[config.mk]
export PLATFORM = asap7
export DESIGN_NAME = colour_bbox
export DESIGN_NICKNAME = d
export VERILOG_FILES = /design/src/rtl/colour_bbox.sv
export SDC_FILE = /design/constraint.sdc
export NUM_CORES = 1
export LEC_CHECK = 0
export ABC_CLOCK_PERIOD_IN_PS = 930
export BUFFER_PORTS_ARGS = -buffer_cell BUFx2_ASAP7_75t_R
export CAP_MARGIN = 10
export CORE_MARGIN = 3
export CORE_UTILIZATION = 55
export CORNER = BC
export DETAILED_ROUTE_END_ITERATION = 6
export HOLD_SLACK_MARGIN = 5.0
export PLACE_DENSITY_LB_ADDON = 0.25
export SLEW_MARGIN = 25
export SYNTH_ARGS = -nofsm -noshare
export SYNTH_HDL_FRONTEND = slang
export SYNTH_SLANG_ARGS = --single-unit
[constraint.sdc]
# times in ps, capacitances in fF
create_clock -name clk -period 930 [get_ports clk]
set_input_delay 232.5 -clock clk [delete_from_list [all_inputs] [get_ports clk]]
set_output_delay 232.5 -clock clk [all_outputs]
set_load 0.5 [all_outputs]
[src/rtl/colour_bbox.sv]
// colour_bbox: single-colour blob detector with a bounding-box result handshake.
//
// Pixels arrive in raster order, qualified by in_valid and framed by in_sop/in_eop.
// Each pixel is thresholded against a target colour. The min/max coordinates and the
// count of matching pixels are accumulated over the frame. On the end-of-frame pixel
// the result is latched into the bbox_* registers, and bbox_valid is raised until it
// is taken with bbox_ready. The video stream passes through with one cycle of latency.
//
// Ports
//   clk, reset_n                      clock, synchronous active-low reset
//   in_valid, in_sop, in_eop          pixel qualifier, first / last pixel of frame
//   red, green, blue                  input pixel
//   out_valid, red_out..blue_out      pixel pass-through, 1-cycle latency
//   bbox_x_min/max, bbox_y_min/max    detected box (all zero when nothing found)
//   bbox_found, bbox_count            detection flag, masked-pixel count (saturating)
//   bbox_valid, bbox_ready            result handshake
//   bbox_dropped                      1-cycle pulse when an untaken result is overwritten
//
// Build option
//   COLOUR_BBOX_OVERLAY_EN            when defined, draws the edge of the last found box
//                                     in pure red on the output video.
module colour_bbox #(
  parameter int unsigned IMAGE_W    = 640,
  parameter int unsigned IMAGE_H    = 480,
  parameter int unsigned R_MIN      = 160,
  parameter int unsigned G_MAX      = 80,
  parameter int unsigned B_MAX      = 80,
  parameter int unsigned MIN_PIXELS = 16
) (
  input  logic        clk,
  input  logic        reset_n,
  input  logic        in_valid,
  input  logic        in_sop,
  input  logic        in_eop,
  input  logic [7:0]  red,
  input  logic [7:0]  green,
  input  logic [7:0]  blue,
  output logic        out_valid,
  output logic [7:0]  red_out,
  output logic [7:0]  green_out,
  output logic [7:0]  blue_out,
  output logic [10:0] bbox_x_min,
  output logic [10:0] bbox_x_max,
  output logic [9:0]  bbox_y_min,
  output logic [9:0]  bbox_y_max,
  output logic        bbox_found,
  output logic        bbox_valid,
  output logic        bbox_dropped,
  input  logic        bbox_ready,
  output logic [18:0] bbox_count
);

  localparam logic [10:0] XLast  = 11'(IMAGE_W - 1);
  localparam logic [9:0]  YLast  = 10'(IMAGE_H - 1);
  localparam logic [18:0] CntMax = '1;
  localparam logic [18:0] MinCnt = 19'(MIN_PIXELS);

  typedef enum logic [0:0] {StIdle, StAccum} state_e;

  state_e      state_q, state_d;
  logic [10:0] x_q, x_d;
  logic [9:0]  y_q, y_d;
  logic [10:0] acc_x_min_q, acc_x_min_d, acc_x_max_q, acc_x_max_d;
  logic [9:0]  acc_y_min_q, acc_y_min_d, acc_y_max_q, acc_y_max_d;
  logic [18:0] acc_cnt_q, acc_cnt_d;

  logic [10:0] res_x_min_q, res_x_min_d, res_x_max_q, res_x_max_d;
  logic [9:0]  res_y_min_q, res_y_min_d, res_y_max_q, res_y_max_d;
  logic [18:0] res_cnt_q, res_cnt_d;
  logic        res_found_q, res_found_d;
  logic        res_valid_q, res_valid_d;
  logic        res_drop_q, res_drop_d;

  logic        out_valid_q, out_valid_d;
  logic [7:0]  out_r_q, out_r_d, out_g_q, out_g_d, out_b_q, out_b_d;

  // Per-pixel view of the frame, with a start-of-frame pixel seeing empty accumulators.
  logic        frame_px, mask, new_res, found;
  logic [10:0] cur_x, base_x_min, base_x_max, fin_x_min, fin_x_max;
  logic [9:0]  cur_y, base_y_min, base_y_max, fin_y_min, fin_y_max;
  logic [18:0] base_cnt, fin_cnt;

  always_comb begin
    frame_px   = in_valid && (in_sop || (state_q == StAccum));
    mask       = (red >= 8'(R_MIN)) && (green <= 8'(G_MAX)) && (blue <= 8'(B_MAX));
    cur_x      = in_sop ? '0 : x_q;
    cur_y      = in_sop ? '0 : y_q;
    base_cnt   = in_sop ? '0 : acc_cnt_q;
    base_x_min = in_sop ? '0 : acc_x_min_q;
    base_x_max = in_sop ? '0 : acc_x_max_q;
    base_y_min = in_sop ? '0 : acc_y_min_q;
    base_y_max = in_sop ? '0 : acc_y_max_q;

    fin_cnt   = base_cnt;
    fin_x_min = base_x_min;
    fin_x_max = base_x_max;
    fin_y_min = base_y_min;
    fin_y_max = base_y_max;
    if (mask) begin
      // An empty accumulator holds no meaningful box, so the first hit seeds it.
      if (base_cnt == '0) begin
        fin_x_min = cur_x;
        fin_x_max = cur_x;
        fin_y_min = cur_y;
        fin_y_max = cur_y;
      end else begin
        if (cur_x < base_x_min) fin_x_min = cur_x;
        if (cur_x > base_x_max) fin_x_max = cur_x;
        if (cur_y < base_y_min) fin_y_min = cur_y;
        if (cur_y > base_y_max) fin_y_max = cur_y;
      end
      fin_cnt = (base_cnt == CntMax) ? base_cnt : base_cnt + 19'd1;
    end

    new_res = frame_px && in_eop;
    found   = (fin_cnt >= MinCnt);
  end

  // Frame position and accumulator next state.
  always_comb begin
    state_d     = state_q;
    x_d         = x_q;
    y_d         = y_q;
    acc_cnt_d   = acc_cnt_q;
    acc_x_min_d = acc_x_min_q;
    acc_x_max_d = acc_x_max_q;
    acc_y_min_d = acc_y_min_q;
    acc_y_max_d = acc_y_max_q;
    if (frame_px) begin
      acc_cnt_d   = fin_cnt;
      acc_x_min_d = fin_x_min;
      acc_x_max_d = fin_x_max;
      acc_y_min_d = fin_y_min;
      acc_y_max_d = fin_y_max;
      if (cur_x == XLast) begin
        x_d = '0;
        y_d = (cur_y == YLast) ? cur_y : cur_y + 10'd1;
      end else begin
        x_d = cur_x + 11'd1;
        y_d = cur_y;
      end
      state_d = in_eop ? StIdle : StAccum;
    end
  end

  // Result registers and handshake.
  always_comb begin
    res_x_min_d = res_x_min_q;
    res_x_max_d = res_x_max_q;
    res_y_min_d = res_y_min_q;
    res_y_max_d = res_y_max_q;
    res_cnt_d   = res_cnt_q;
    res_found_d = res_found_q;
    if (new_res) begin
      res_x_min_d = found ? fin_x_min : '0;
      res_x_max_d = found ? fin_x_max : '0;
      res_y_min_d = found ? fin_y_min : '0;
      res_y_max_d = found ? fin_y_max : '0;
      res_cnt_d   = fin_cnt;
      res_found_d = found;
    end
    // A result arriving with a handshake simply replaces the one being taken.
    res_valid_d = new_res || (res_valid_q && !bbox_ready);
    res_drop_d  = new_res && res_valid_q && !bbox_ready;
  end

  // Video pass-through, optionally with the box overlay.
  always_comb begin
    out_valid_d = in_valid;
  end

`ifdef COLOUR_BBOX_OVERLAY_EN
  logic        ov_have_q, ov_have_d;
  logic [10:0] ov_x_min_q, ov_x_min_d, ov_x_max_q, ov_x_max_d;
  logic [9:0]  ov_y_min_q, ov_y_min_d, ov_y_max_q, ov_y_max_d;
  logic        ov_x_in, ov_y_in, ov_hit;

  always_comb begin
    ov_have_d  = ov_have_q;
    ov_x_min_d = ov_x_min_q;
    ov_x_max_d = ov_x_max_q;
    ov_y_min_d = ov_y_min_q;
    ov_y_max_d = ov_y_max_q;
    if (new_res && found) begin
      ov_have_d  = 1'b1;
      ov_x_min_d = fin_x_min;
      ov_x_max_d = fin_x_max;
      ov_y_min_d = fin_y_min;
      ov_y_max_d = fin_y_max;
    end

    // The box in use is the one latched before this pixel, never the frame in flight.
    ov_x_in = (cur_x >= ov_x_min_q) && (cur_x <= ov_x_max_q);
    ov_y_in = (cur_y >= ov_y_min_q) && (cur_y <= ov_y_max_q);
    ov_hit  = ov_have_q && frame_px &&
              ((((cur_x == ov_x_min_q) || (cur_x == ov_x_max_q)) && ov_y_in) ||
               (((cur_y == ov_y_min_q) || (cur_y == ov_y_max_q)) && ov_x_in));
    out_r_d = ov_hit ? 8'hFF : red;
    out_g_d = ov_hit ? 8'h00 : green;
    out_b_d = ov_hit ? 8'h00 : blue;
  end

  always_ff @(posedge clk) begin
    if (!reset_n) begin
      ov_have_q  <= 1'b0;
      ov_x_min_q <= '0;
      ov_x_max_q <= '0;
      ov_y_min_q <= '0;
      ov_y_max_q <= '0;
    end else begin
      ov_have_q  <= ov_have_d;
      ov_x_min_q <= ov_x_min_d;
      ov_x_max_q <= ov_x_max_d;
      ov_y_min_q <= ov_y_min_d;
      ov_y_max_q <= ov_y_max_d;
    end
  end
`else
  always_comb begin
    out_r_d = red;
    out_g_d = green;
    out_b_d = blue;
  end
`endif

  always_ff @(posedge clk) begin
    if (!reset_n) begin
      state_q     <= StIdle;
      x_q         <= '0;
      y_q         <= '0;
      acc_cnt_q   <= '0;
      acc_x_min_q <= '0;
      acc_x_max_q <= '0;
      acc_y_min_q <= '0;
      acc_y_max_q <= '0;
      res_x_min_q <= '0;
      res_x_max_q <= '0;
      res_y_min_q <= '0;
      res_y_max_q <= '0;
      res_cnt_q   <= '0;
      res_found_q <= 1'b0;
      res_valid_q <= 1'b0;
      res_drop_q  <= 1'b0;
      out_valid_q <= 1'b0;
      out_r_q     <= '0;
      out_g_q     <= '0;
      out_b_q     <= '0;
    end else begin
      state_q     <= state_d;
      x_q         <= x_d;
      y_q         <= y_d;
      acc_cnt_q   <= acc_cnt_d;
      acc_x_min_q <= acc_x_min_d;
      acc_x_max_q <= acc_x_max_d;
      acc_y_min_q <= acc_y_min_d;
      acc_y_max_q <= acc_y_max_d;
      res_x_min_q <= res_x_min_d;
      res_x_max_q <= res_x_max_d;
      res_y_min_q <= res_y_min_d;
      res_y_max_q <= res_y_max_d;
      res_cnt_q   <= res_cnt_d;
      res_found_q <= res_found_d;
      res_valid_q <= res_valid_d;
      res_drop_q  <= res_drop_d;
      out_valid_q <= out_valid_d;
      out_r_q     <= out_r_d;
      out_g_q     <= out_g_d;
      out_b_q     <= out_b_d;
    end
  end

  assign out_valid    = out_valid_q;
  assign red_out      = out_r_q;
  assign green_out    = out_g_q;
  assign blue_out     = out_b_q;
  assign bbox_x_min   = res_x_min_q;
  assign bbox_x_max   = res_x_max_q;
  assign bbox_y_min   = res_y_min_q;
  assign bbox_y_max   = res_y_max_q;
  assign bbox_count   = res_cnt_q;
  assign bbox_found   = res_found_q;
  assign bbox_valid   = res_valid_q;
  assign bbox_dropped = res_drop_q;

endmodule

[asap7_excerpts/config.mk]
# Excerpt of asap7/config.mk
# The design's config.mk overrides what is set with ?=.
export DONT_USE_CELLS          = *x1p*_ASAP7* *xp*_ASAP7*
export DONT_USE_CELLS          += SDF* ICG*
export IO_PLACER_H             ?= M4
export IO_PLACER_V             ?= M5
export PLACE_DENSITY ?= 0.60
export MIN_ROUTING_LAYER       ?= M2
export MIN_CLK_ROUTING_LAYER   ?= M4
export MAX_ROUTING_LAYER       ?= M7
[asap7_excerpts/tech.lef]
# Excerpt of asap7/lef/asap7_tech_1x_201209.lef
LAYER M2
  TYPE ROUTING ;
  DIRECTION HORIZONTAL ;
  WIDTH 0.018 ;
  PITCH 0.045 0.036 ;
END M2
LAYER M3
  TYPE ROUTING ;
  DIRECTION VERTICAL ;
  PITCH 0.036 ;
  WIDTH 0.018 ;
END M3
LAYER M4
  TYPE ROUTING ;
  DIRECTION HORIZONTAL ;
  PITCH 0.048 ;
  WIDTH 0.024 ;
END M4
LAYER M5
  TYPE ROUTING ;
  DIRECTION VERTICAL ;
  PITCH 0.048 ;
  WIDTH 0.024 ;
END M5
LAYER M6
  TYPE ROUTING ;
  DIRECTION HORIZONTAL ;
  PITCH 0.064 ;
  WIDTH 0.032 ;
END M6
LAYER M7
  TYPE ROUTING ;
  DIRECTION VERTICAL ;
  PITCH 0.064 ;
  WIDTH 0.032 ;
  TYPE ROUTING ;
  DIRECTION VERTICAL ;
END M7
# Excerpt of asap7/lef/asap7sc7p5t_28_R_1x_220121a.lef
SITE asap7sc7p5t
  CLASS CORE ;
  SIZE 0.054 BY 0.270 ;
END asap7sc7p5t
[asap7_excerpts/setRC.tcl]
# Excerpt of asap7/setRC.tcl
# kohm/um and fF/um, for estimates until the routed wires are extracted.
set_layer_rc -layer M2 -resistance 4.62311E-02 -capacitance 1.84542E-01
set_layer_rc -layer M3 -resistance 3.63251E-02 -capacitance 1.53955E-01
set_layer_rc -layer M4 -resistance 2.03083E-02 -capacitance 1.89434E-01
set_layer_rc -layer M5 -resistance 1.93005E-02 -capacitance 1.71593E-01
set_layer_rc -layer M6 -resistance 1.18619E-02 -capacitance 1.76146E-01
set_layer_rc -layer M7 -resistance 1.25311E-02 -capacitance 1.47030E-01
set_wire_rc -signal -resistance 3.23151E-02 -capacitance 1.73323E-01
set_wire_rc -clock -resistance 5.13971E-02 -capacitance 1.44549E-01
[asap7_excerpts/cells.lib]
/* Parts of the Liberty data used for synthesis and timing (excerpt, values as in the source).
   Cells: for some kinds of gate, the type with the most total area after synthesis (run 1). It also
   covers part of the worst setup path after layout (run 1). Some of that path's arcs have their
   delay table, in full. Further tables are examples, with their first few index points only. Units
   and nominal conditions, the same in each file, are given once. Other cells, attributes and tables
   are omitted. */
/* asap7/lib/NLDM/asap7sc7p5t_INVBUF_RVT_FF_nldm_220122.lib.gz */
library (asap7sc7p5t_INVBUF_RVT_FF_nldm_211120) {
  delay_model : table_lookup;
  capacitive_load_unit (1,ff);
  leakage_power_unit : "1pW";
  time_unit : "1ps";
  voltage_unit : "1V";
  nom_temperature : 0;
  nom_voltage : 0.77;
  operating_conditions (PVT_0P77V_0C) {
    process : 1;
    temperature : 0;
    voltage : 0.77;
  }
  lu_table_template (delay_template_7x7_x1) {
    variable_1 : input_net_transition;
    variable_2 : total_output_net_capacitance;
  }
  cell (BUFx2_ASAP7_75t_R) {
    area : 0.0729;
    leakage_power () {
      value : 86.9786;
    }
    pin (Y) {
      direction : output;
      function : "A";
      max_capacitance : 92.16;
    }
    pin (A) {
      direction : input;
      capacitance : 0.577042;
    }
  }
  cell (BUFx3_ASAP7_75t_R) {
    area : 0.08748;
    pin (Y) {
      direction : output;
      function : "A";
      max_capacitance : 92.16;
      timing () {
        related_pin : "A";
        timing_sense : positive_unate;
        timing_type : combinational;
        cell_fall (delay_template_7x7_x1) {
          index_1 ("5, 10, 20, 40, 80, 160, 320");
          index_2 ("1.44, 2.88, 5.76, 11.52, 23.04, 46.08, 92.16");
          values ( \
            "12.1753, 13.7857, 16.5021, 21.2998, 30.376, 48.2728, 83.9723", \
            "13.7892, 15.4008, 18.1104, 22.91, 31.9999, 49.9048, 85.5989", \
            "16.8735, 18.4813, 21.196, 26.0084, 35.091, 52.977, 88.6855", \
            "21.4569, 23.1935, 26.0286, 30.9357, 40.0614, 57.9568, 93.6266", \
            "27.9178, 29.7985, 32.795, 37.8172, 47.0131, 64.9496, 100.498", \
            "36.7644, 38.8452, 42.1467, 47.4446, 56.6964, 74.5096, 110.114", \
            "49.6091, 51.953, 55.6697, 61.3955, 71.0156, 88.8578, 124.479" \
          );
        }
      }
    }
    pin (A) {
      direction : input;
      capacitance : 0.693513;
    }
  }
}
/* asap7/lib/NLDM/asap7sc7p5t_OA_RVT_FF_nldm_211120.lib.gz */
library (asap7sc7p5t_OA_RVT_FF_nldm_211120) {
  lu_table_template (delay_template_7x7_x1) {
    variable_1 : input_net_transition;
    variable_2 : total_output_net_capacitance;
  }
  cell (OA21x2_ASAP7_75t_R) {
    area : 0.10206;
    pin (Y) {
      direction : output;
      function : "(A1 * B) + (A2 * B)";
      max_capacitance : 92.16;
      timing () {
        related_pin : "A2";
        timing_sense : positive_unate;
        timing_type : combinational;
        cell_fall (delay_template_7x7_x1) {
          index_1 ("5, 10, 20, 40, 80, 160, 320");
          index_2 ("1.44, 2.88, 5.76, 11.52, 23.04, 46.08, 92.16");
          values ( \
            "16.8908, 19.3758, 23.4994, 30.7403, 44.3639, 71.1847, 124.669", \
            "18.2879, 20.7219, 24.8418, 32.0861, 45.7278, 72.5619, 126.048", \
            "21.2878, 23.7336, 27.8441, 35.063, 48.6815, 75.5031, 128.989", \
            "25.9783, 28.526, 32.736, 40.0696, 53.6931, 80.4713, 133.941", \
            "32.7493, 35.4234, 39.6951, 47.078, 60.8561, 87.7316, 141.215", \
            "42.1868, 45.1017, 49.6483, 57.189, 70.8879, 97.8209, 151.503", \
            "55.9443, 59.1944, 64.178, 72.1613, 86.1501, 112.922, 166.247" \
          );
        }
      }
    }
    pin (A1) {
      direction : input;
      capacitance : 0.618357;
    }
    pin (A2) {
      direction : input;
      capacitance : 0.64849;
    }
    pin (B) {
      direction : input;
      capacitance : 0.636321;
    }
  }
}
/* asap7/lib/NLDM/asap7sc7p5t_SIMPLE_RVT_FF_nldm_211120.lib.gz */
library (asap7sc7p5t_SIMPLE_RVT_FF_nldm_250407) {
  cell (AND2x2_ASAP7_75t_R) {
    area : 0.08748;
    cell_leakage_power : 91.3895;
    leakage_power () {
      value : 91.3895;
    }
    pin (Y) {
      direction : output;
      function : "(A * B)";
      max_capacitance : 92.16;
    }
    pin (A) {
      direction : input;
      capacitance : 0.565527;
    }
    pin (B) {
      direction : input;
      capacitance : 0.577011;
    }
  }
}
/* asap7/lib/NLDM/asap7sc7p5t_SEQ_RVT_FF_nldm_220123.lib */
library (asap7sc7p5t_SEQ_RVT_FF_nldm_220123) {
  power_lut_template (passive_power_template_7x1) {
    variable_1 : input_transition_time;
  }
  cell (DFFHQNx1_ASAP7_75t_R) {
    area : 0.2916;
    leakage_power () {
      value : 150.698;
    }
    pin (QN) {
      direction : output;
      function : "IQN";
      max_capacitance : 46.08;
    }
    pin (CLK) {
      direction : input;
      capacitance : 0.52201;
      internal_power () {
        when : "(!D * !QN)";
        fall_power (passive_power_template_7x1) {
          index_1 ("5, 10, 20");
          values ( \
            "0.729938, 0.724046, 0.718802" \
          );
        }
      }
    }
    pin (D) {
      direction : input;
      capacitance : 0.62135;
    }
    ff (IQN,IQNN) {
      clocked_on : "CLK";
      next_state : "!D";
    }
  }
}
==> Cells and area after synthesis (run 1), for the excerpt's cell types <==
{ "synth_cells_by_type": {"columns": ["lib_cell", "n", "area_um2"], "rows": [
  ["DFFHQNx1", 172, 50.155],
  ["AND2x2", 91, 7.961],
  ["BUFx2", 88, 6.415],
  ["OA21x2", 38, 3.878],
  ["BUFx3", 1, 0.087],
  ["types not in the excerpt (36)", 736, 77.361],
  ["total", 1126, 145.858]
]} }

==> Worst setup path after layout (run 1), arc by arc <==
Extracted parasitics: loads include the wires, and delays are computed at the effective capacitance, not at the whole load.
{ "layout_launch": {"kind": "input to register", "input_arrival_ps": 232.5} }
{ "layout_path_arcs": {"columns": ["lib_cell", "arc", "edge_in_out", "wire_delay_in_ps", "input_slew_ps", "fanout", "load_fF", "arc_delay_ps"], "rows": [
  ["BUFx2", "A -> Y", "fall -> fall", 0.1, 0.2, 43, 39.15, 44.3],
  ["BUFx3", "A -> Y", "fall -> fall", 21.5, 129.7, 31, 26.90, 50.7],
  ["OA21x2", "A2 -> Y", "fall -> fall", 4.6, 57.1, 61, 60.80, 92.1],
  ["AO21x1", "A2 -> Y", "fall -> fall", 4.0, 172.0, 19, 28.52, 92.4],
  ["BUFx3", "A -> Y", "fall -> fall", 17.7, 167.9, 10, 14.30, 48.3],
  ["OAI22x1", "B1 -> Y", "fall -> rise", 5.0, 35.8, 1, 0.86, 15.1]
]} }
{ "layout_capture": {"t_arrival_ps": 628.4, "required_ps": 976.7, "setup_slack_ps": 348.3} }

==> results.yml, run 1 <==
status:
  status: "finished, final reports clean"
logic_synthesis:
  avgSynthCellArea_um2: 0.130
  synth_warnings: 1
  synthArstFlopShare: 0
  seq_area_frac_synth: 0.344
  syn-instance-count: 1126
  ys.flop_type: "DFFHQNx1"
  synth.distinct_cells: 41
  ys_ff_latch: 172
  synth_area_um2: 146
  syn-num-nets: 1156
sta:
  slew_violations: 0
  tns_ps: 0
  finalSetupViolCount: 0
  rsz0062_at_grt: "no"
  slew_headroom: 0.333
  min_period_over_period: 0.625
  fin_skew_ps: 6.40
  final_hold_viol_count: 0
  max_freq_mhz: 1720
  worstMarginPinSlew_ps: 213
  min_period_ps: 582
placement:
  dp_cells: 1275
  dp_hpwl_um: 2420
  gp_congestion: 0.572
  placed_cell_area_um2: 151
  io_buffers: 118
hold_path:
  min-delay-start: "bbox_y_max[6]"
  hold_end: "bbox_y_max[6]"
  holdPathStages: 1
  hp-class: "reg2reg"
critical_path:
  critPathArrivalTime_ps: 628
  crit_path_max_fanout: 61
  r2r_setup_slack_ps: 550
  crit_family: "compound AO/OA/AOI/OAI gates"
  crit_buf_inv: 3
  crit_slowest_cell: "AO21x1"
  cp_common_cell: "BUFx3"
  r2r_cells: 8
  r2r_start: "acc_cnt_q[13]"
  end_kind: "flop"
  path_class: "in2reg"
  cp_num_cells: 6
  slowest_delay_ps: 92
  r2r_end: "bbox_y_max[5]"
  required_ps: 977
  start_kind: "primary input"
  path_cells: "BUFx2 -> BUFx3 -> OA21x2 -> AO21x1 -> BUFx3 -> OAI22x1"
finish:
  multiInputGateArea_um2: 82.2
  n_antenna_cell: 0
  utilization: 0.612
  stdcell_area_um2: 158
  finalNonFillerCells: 1307
  regArea_um2: 50.2
  nets: 1206
  fillCellCount: 1367
  drive_gt1_frac: 0.373
  area_growth_pct: 8.57
clocking:
  numClockSinks: 172
  cts_setup_buffers: 0
  cts_resized: 0
  root_buffer: "BUFx4"
  clock_latency_ps: 66
  cts_tree: "built"
  path_clk_slew_ps: 13
  cts_buffers: 17
  cts_max_level: 4
  cts_buffer_depth: 2
  cts_hold_buf: 0
floorplan:
  rows: 59
  coreArea_um2: 259
  chipWidth_um: 22.3
  fp.dieH_um: 22.3
  io_pins: 119
  start_util: 0.563
  die-area_um2: 497
power:
  p_per_area_nw_per_um2: 4250
  peakVddDrop_mv: 2.27
  p_leak_nw: 101
global_route:
  grt_first_pass_wirelength_um: 5190
  grt_max_degree: 76
  overflow: 0
  grt_usage: 0.0795
  grt_pass1_vias: 9496
routing:
  first_pass_iters: 4
  vias: 10700
  top_layer: "M5"
  m4_length_um: 338
  wl_m2_um: 1260
  dr_wl_m3_um: 1710
  drc: 0
  drt_iter0_markers: 252
  viasPerCell: 8.17
  ant_nets: 0
  wire_per_inst_um: 2.61
  wl_um: 3410
run:
  maxCapViolCount: 0
[routing by layer]
metal | up-vias | GRT usage
M2 | 5826 | 0.173
M6 | 0 | 0
M3 | 659 | 0.165
M5 | 0 | 0.0179
M1 | 4088 | -
M7 | - | 0
M4 | 111 | 0.0270
[worst reg2reg max path, stage delays in order (launching register included)]
cell	delay, ps
DFFHQNx1	53
OR5x1	54
OR3x1	42
OR5x1	42
AND3x1	26
AO22x1	26
AND4x1	15
AO31x2	40
OAI22x1	64
[Yosys cell counts (all sizes together) (3+ instances only)]
cell type    n  area share
DFFHQN     172        0.34
INV        145       0.043
BUF         94       0.049
AND2        91       0.055
OA211       54       0.043
NAND2       44       0.026
OR3         42       0.025
OAI22       40       0.040
AND3        39       0.023
OA21        38       0.027
AO21        37       0.022
NOR2        36       0.022
OR4         30       0.021
AO22        29       0.026
AOI211      27       0.032
XNOR2       26       0.029
OR2         23       0.014
AO32        20       0.016
OR5         19       0.015
AND4        17       0.012
AO211       16       0.026
AOI21       15       0.012
AND5        13       0.010
OA31        12       0.018
OAI21       12      0.0096
XOR2         9      0.0099
NOR3         6      0.0066
OA22         4      0.0040
AO221        3      0.0030
AO31         3      0.0048
NAND3        3      0.0033
[flip-flops by register name, indices dropped and copies added, names as in the netlist, 11 cells and up]
signal,count
x_q,11
acc_x_max_q,11
bbox_x_max,11
acc_cnt_q,19
acc_x_min_q,11
bbox_count,19
bbox_x_min,11
[where the power goes]
| part | internal (mW) | switching (mW) |
|---|---|---|
| Sequential | 0.288 | 0.00971 |
| Combinational | 0.0388 | 0.0457 |
| Clock | 0.167 | 0.123 |
[stage by stage]
step / setup slack (ps) / total power [mW] / hold WS [ps]
2_1_floorplan: 414 / 0.380 / 34.4
3_3_place_gp: 294 / 0.391 / 35.4
3_5_place_dp: 296 / 0.392 / 35.4
4_1_cts: 357 / 0.675 / 35.9
5_1_grt: 343 / 0.688 / 36.5
6_report: 348 / 0.673 / 35.6
[how the worst max path moves through the flow]
stage | slack (ps) | to | startpoint
floorplan | 414 | bbox_x_min[9] | in_sop
global placement | 294 | bbox_x_min[8] | in_sop
detailed placement | 296 | bbox_x_min[8] | in_sop
CTS | 357 | bbox_x_min[8] | in_sop
global route | 343 | bbox_x_min[9] | in_sop
finish | 348 | bbox_x_min[9] | in_sop
[cell usage in the layout, fill, tap and decap left out, types with 4 or more instances in the layout]
| master | n |
|---|---|
| AND2x2 | 91 |
| AND3x1 | 39 |
| AND4x1 | 17 |
| AND5x1 | 13 |
| AO211x2 | 16 |
| AO21x1 | 37 |
| AO22x1 | 25 |
| AO22x2 | 4 |
| AO32x1 | 20 |
| AOI211x1 | 27 |
| AOI21x1 | 15 |
| BUFx10 | 16 |
| BUFx2 | 118 |
| BUFx3 | 7 |
| DFFHQNx1 | 172 |
| INVx1 | 145 |
| NAND2x1 | 44 |
| NOR2x1 | 36 |
| NOR3x1 | 6 |
| OA211x2 | 54 |
| OA21x2 | 38 |
| OA22x2 | 4 |
| OA31x2 | 12 |
| OAI21x1 | 12 |
| OAI22x1 | 40 |
| OR2x2 | 23 |
| OR3x1 | 41 |
| OR4x1 | 30 |
| OR5x1 | 19 |
| XNOR2x2 | 26 |
| XOR2x2 | 9 |
[layout make-up]
class / count / share of cell area
multi-input combinational: 715 / 0.519
clock inverter: 8 / 0.0112
sequential: 172 / 0.317
timing repair buffer: 125 / 0.0582
tap: 118 / 0.0217
inverter: 145 / 0.0401
clock buffer: 24 / 0.0332
[cells by family (layout without fill, tap and decap cells)]
logic type / Yosys count / in the layout / share of synthesized area
adders and majority gates: 2 / 2 / 0.00180
buffers and inverters: 239 / 302 / 0.0929
xor gates and xnor gates: 35 / 35 / 0.0385
and+or+nand+nor: 363 / 363 / 0.233
AOI/OAI and AO/OA: 315 / 315 / 0.290
DFF: 172 / 172 / 0.344
Power figures use the tool's default switching activity.
==> run 2: changes to the inputs <==
--- a/config.mk
+++ b/config.mk
@@ -5,7 +5,7 @@
 export SDC_FILE = /design/constraint.sdc
 export NUM_CORES = 1
 export LEC_CHECK = 0
-export ABC_CLOCK_PERIOD_IN_PS = 930
+export ABC_CLOCK_PERIOD_IN_PS = 600
 export BUFFER_PORTS_ARGS = -buffer_cell BUFx2_ASAP7_75t_R
 export CAP_MARGIN = 10
 export CORE_MARGIN = 3
==> constraint.sdc (replaced) <==
# times in ps, capacitances in fF
create_clock -name clk -period 600 [get_ports clk]
set_input_delay 150 -clock clk [delete_from_list [all_inputs] [get_ports clk]]
set_output_delay 150 -clock clk [all_outputs]
set_load 0.5 [all_outputs]
==> run 2 against run 1 <==
Against the previous run:
- hold slack worse by 0.37 ps
- highest routed layer unchanged
- core utilization down 0.12 points
- wire length down 1.4%
- cell count up 0.38%
- register-to-register slack worse by 320 ps
- via count down 0.92%
- clock power up 47%
- flip-flop and latch count unchanged
- critical endpoint is now y_q[7]
==> results.yml, run 2 (synthesis gave the netlist of run 1 again) <==
routing:
  wl_m2_um: 1240
  wire_per_inst_um: 2.57
  viasPerCell: 8.07
  vias: 10600
  drc: 0
  m4_length_um: 337
  wl_um: 3370
  ant_nets: 0
  drt_iter0_markers: 318
  first_pass_iters: 4
  dr_wl_m3_um: 1670
critical_path:
  crit_path_max_fanout: 58
  required_ps: 651
  path_cells: "BUFx2 -> BUFx6f -> OR4x1 -> OR5x1 -> NOR3x1 -> NAND3x1 -> OR5x1 -> OR2x2 -> XNOR2x2 -> AND2x2"
  crit_family: "simple AND/OR/NAND/NOR gates"
  crit_buf_inv: 2
  end_kind: "flop"
  path_class: "in2reg"
  crit_slowest_cell: "OR5x1"
  critPathArrivalTime_ps: 500
  cp_common_cell: "OR5x1"
  slowest_delay_ps: 54
  start_kind: "primary input"
hold_path:
  hp-class: "reg2reg"
run:
  maxCapViolCount: 0
power:
  switchingPower_uw: 267
  p_leak_nw: 102
  internal_power_uw: 755
  seq_power_share: 0.452
  peakVddDrop_mv: 2.84
  clock_power_share: 0.418
  p_total_mw: 1.02
  power_frac_comb: 0.129
  p_per_area_nw_per_um2: 6470
  swShare: 0.261
global_route:
  grt_first_pass_wirelength_um: 5160
  grt_pass1_vias: 9511
  grt_usage: 0.0785
  grt.busiest_layer: "M2"
  grt_util_m4: 0.0285
  grt_util_m2: 0.168
  overflow: 0
  use_m3: 0.161
  grt_max_degree: 83
sta:
  rsz0062_at_grt: "no"
  max_freq_mhz: 2220
  slew_violations: 0
  min_period_over_period: 0.750
  min_period_ps: 450
  worstMarginPinSlew_ps: 192
  fin_skew_ps: 5.71
  slew_headroom: 0.399
  finalWorstSetupSlack_ps: 150
  finalSetupViolCount: 0
  final_hold_viol_count: 0
  tns_ps: 0
placement:
  io_buffers: 118
  pre_cts_ws_ps: 92.5
  gp_congestion: 0.579
  dp_hpwl_um: 2460
  dp_cells: 1281
floorplan:
  io_pins: 119
  rows: 59
  start_util: 0.563
  fp.dieH_um: 22.3
  coreArea_um2: 259
  die-area_um2: 497
  chipWidth_um: 22.3
finish:
  finalNonFillerCells: 1312
  nets: 1212
  drive_gt1_frac: 0.375
  final_common_cell: "DFFHQNx1"
  area_growth_pct: 8.36
  n_antenna_cell: 0
  final_cell_mix: "DFFHQNx1, INVx1, BUFx2"
  utilization: 0.610
clocking:
  cts_buffer_depth: 2
  numClockSinks: 172
  cts_buffers: 17
  root_buffer: "BUFx4"
  cts_tree: "built"
  path_clk_slew_ps: 14
  cts_hold_buf: 0
  cts_resized: 0
  clock_latency_ps: 65
  cts_setup_buffers: 0
  cts_max_level: 4
status:
  status: "finished, final reports clean"
-- run 2: path summary, 6_finish.rpt --
check	startpoint	slack, ps	endpoint	cells past startpoint
setup / recovery	in_sop	150	y_q[7]	10
hold reg to reg	bbox_x_min[4]	35	bbox_x_min[4]	1
hold / removal	bbox_x_min[4]	35	bbox_x_min[4]	1
setup reg to reg	acc_cnt_q[2]	234	bbox_y_max[9]	9
-- run 2: power by group through the flow --
stage	Sequential (mW)	Combinational (mW)	Clock [mW]
global route	0.463	0.138	0.441
floorplan	0.472	0.116	0
detailed placement	0.476	0.132	0
CTS	0.463	0.132	0.430
finish	0.462	0.132	0.427
global placement	0.476	0.131	0
-- run 2: per-stage QoR --
step | hold WS (ps) | area (um^2)
6_report | 35.3 | 158
5_1_grt | 36.1 | 158
4_1_cts | 35.7 | 158
3_5_place_dp | 35.3 | 152
3_3_place_gp | 35.3 | 152
2_1_floorplan | 34.4 | 146
-- run 2: layout make-up --
cell class / count / area [um^2]
Clock buffer: 23 / 5.02
Clock inverter: 8 / 1.02
Fill cell: 1364 / 101
Inverter: 145 / 6.34
Multi-Input combinational cell: 715 / 82.2
Sequential cell: 172 / 50.2
Tap cell: 118 / 3.44
Timing Repair Buffer: 131 / 9.91
-- run 2: worst reg2reg max path: stages, from the launching register on --
cell	delay [ps]
DFFHQNx1	50
OR3x1	45
OR3x2	43
OR4x1	40
OR5x1	46
AOI211x1	12
AND5x1	33
AO31x2	35
BUFx3	44
OAI22x1	15
-- run 2: layer usage --
layer  share of wire  up-vias
M1                 -     4099
M2              0.37     5761
M3              0.49      614
M4              0.10      112
M5             0.038        0
M6                 0        0
M7                 0        -
==> run 3: changes to the inputs <==
--- a/config.mk
+++ b/config.mk
@@ -5,11 +5,11 @@
 export SDC_FILE = /design/constraint.sdc
 export NUM_CORES = 1
 export LEC_CHECK = 0
-export ABC_CLOCK_PERIOD_IN_PS = 600
+export ABC_CLOCK_PERIOD_IN_PS = 380
 export BUFFER_PORTS_ARGS = -buffer_cell BUFx2_ASAP7_75t_R
 export CAP_MARGIN = 10
 export CORE_MARGIN = 3
-export CORE_UTILIZATION = 55
+export CORE_UTILIZATION = 54
 export CORNER = BC
 export DETAILED_ROUTE_END_ITERATION = 6
 export HOLD_SLACK_MARGIN = 5.0
==> constraint.sdc (replaced) <==
# times in ps, capacitances in fF
create_clock -name clk -period 380 [get_ports clk]
set_input_delay 95 -clock clk [delete_from_list [all_inputs] [get_ports clk]]
set_output_delay 95 -clock clk [all_outputs]
set_load 0.5 [all_outputs]
==> run 3 against run 2 <==
Against the previous run:
- sequential share of layout area down 0.88 points
- wire length up 1.7%
- clock skew up 0.18 ps
- count of clock-buffer cells in the layout down 5
- combinational power up 66%
- hold slack better by 0.21 ps
- highest routed layer unchanged
- final area up 2.8%
- critical path type is now reg2reg
==> results.yml, run 3 (synthesis gave the netlist of run 1 again) <==
status:
  status: "finished, final reports clean"
power:
  p_leak_nw: 107
  peakVddDrop_mv: 7.11
  p_per_area_nw_per_um2: 9810
sta:
  slew_violations: 0
  worstMarginPinSlew_ps: 113
  min_period_ps: 320
  max_freq_mhz: 3130
  final_hold_viol_count: 0
  rsz0062_at_grt: "no"
  fin_skew_ps: 5.89
  slew_headroom: 0.648
  min_period_over_period: 0.841
  tns_ps: 0
  finalSetupViolCount: 0
hold_path:
  hp-class: "reg2reg"
  holdPathStages: 1
global_route:
  grt_usage: 0.0793
  overflow: 0
  grt_max_degree: 47
  grt_first_pass_wirelength_um: 5230
  grt_pass1_vias: 9492
critical_path:
  r2r_end: "bbox_y_max[0]"
  cp_num_cells: 8
  critPathArrivalTime_ps: 380
  crit_buf_inv: 0
  start_kind: "flop"
  r2r_setup_slack_ps: 60
  path_class: "reg2reg"
  end_kind: "flop"
  path_cells: "OR4x1 -> OR3x2 -> OR4x1 -> OR5x1 -> AO211x2 -> OR5x1 -> OA31x2 -> AO22x2"
  crit_slowest_cell: "DFFHQNx1"
  crit_end: "bbox_y_max[0]"
  required_ps: 441
  crit_path_max_fanout: 15
  r2r_start: "acc_cnt_q[4]"
  slowest_delay_ps: 52
  worstSetupStartpoint: "acc_cnt_q[4]"
  crit_family: "simple AND/OR/NAND/NOR gates"
  r2r_cells: 8
clocking:
  cts_setup_buffers: 0
  cts_hold_buf: 0
  cts_resized: 0
  clock_latency_ps: 66
  root_buffer: "BUFx4"
  cts_max_level: 4
  path_clk_slew_ps: 15
  cts_buffers: 17
  numClockSinks: 172
  cts_tree: "built"
  cts_buffer_depth: 2
floorplan:
  chipWidth_um: 22.4
  fp.dieH_um: 22.4
  die-area_um2: 503
  io_pins: 119
  rows: 59
  coreArea_um2: 261
  start_util: 0.560
finish:
  n_antenna_cell: 0
  final_cell_mix: "DFFHQNx1, INVx1, BUFx2"
  nets: 1252
  utilization: 0.624
  area_growth_pct: 11.4
  drive_gt1_frac: 0.396
  final_common_cell: "DFFHQNx1"
run:
  maxCapViolCount: 0
routing:
  first_pass_iters: 4
  ant_nets: 0
  vias: 10900
  drc: 0
  viasPerCell: 8.07
  wire_per_inst_um: 2.53
  drt_iter0_markers: 308
  wl_um: 3420
placement:
  dp_hpwl_um: 2530
  gp_congestion: 0.593
  io_buffers: 118
==> run 3: cell types whose count changed in the layout (fill, tap and decap cells not counted) <==
| cell | previous run | this run |
|---|---|---|
| INVx3 | 3 | 1 |
| CKINVDCx5p33 | 0 | 1 |
| BUFx2 | 119 | 118 |
| INVx6 | 3 | 4 |
| BUFx12 | 3 | 0 |
| BUFx6f | 3 | 15 |
| BUFx3 | 10 | 38 |
| CKINVDCx8 | 0 | 1 |
| INVx5 | 1 | 2 |
| BUFx24 | 2 | 1 |
| INVx8 | 0 | 3 |
| CKINVDCx6p67 | 1 | 2 |
==> run 3: layout make-up <==
cell class | instances | area, um^2
Fill cell | 1383 | 98.1
Multi-Input combinational cell | 715 | 82.2
Sequential cell | 172 | 50.2
Timing Repair Buffer | 171 | 14.1
Inverter | 145 | 6.34
Clock buffer | 18 | 3.81
Tap cell | 118 | 3.44
Clock inverter | 14 | 2.52
==> run 3: report_power, final <==
part | leakage, nW | switching (mW) | internal [mW] | total, mW
Combinational | 73.8 | 0.116 | 0.103 | 0.219
Clock | 5.12 | 0.327 | 0.320 | 0.647
Sequential | 28.1 | 0.0233 | 0.706 | 0.729
Total | 107 | 0.466 | 1.13 | 1.59
==> run 3: worst reg2reg max path: cells and delay by family, from the launching register on <==
kind,cells,stage delay (ps)
and+or+nand+nor,5,180
AOI/OAI and AO/OA,3,85
DFF,1,52
==> run 3: worst min-delay path by stage <==
stage | slack, ps | from | end
floorplan | 34 | bbox_y_max[2] | bbox_y_max[2]
global placement | 35 | bbox_x_max[7] | bbox_x_max[7]
detailed placement | 35 | bbox_x_min[9] | bbox_x_min[9]
CTS | 36 | bbox_x_min[7] | bbox_x_min[7]
global route | 36 | bbox_y_max[9] | bbox_y_max[9]
finish | 35 | bbox_x_min[7] | bbox_x_min[7]
==> run 3: per-stage QoR <==
stage	power, mW	setup slack [ps]	std cells	hold WS, ps	instance area, um^2
after global routing	1.63	58.1	1353	36.0	163
after global placement	0.969	4.38	1321	35.2	156
after detailed placement	0.970	1.46	1321	35.4	156
after CTS	1.60	65.6	1353	35.7	163
after floorplan	0.929	1.34	1126	34.4	146
final	1.59	60.3	1353	35.5	163
==> run 3: per-layer routing <==
layer / wire, um / track usage / vias up
M7: 0 / 0 / -
M6: 0 / 0 / 0
M5: 121 / 0.0211 / 0
M4: 381 / 0.0290 / 109
M3: 1630 / 0.155 / 732
M2: 1290 / 0.180 / 5899
M1: - / - / 4180
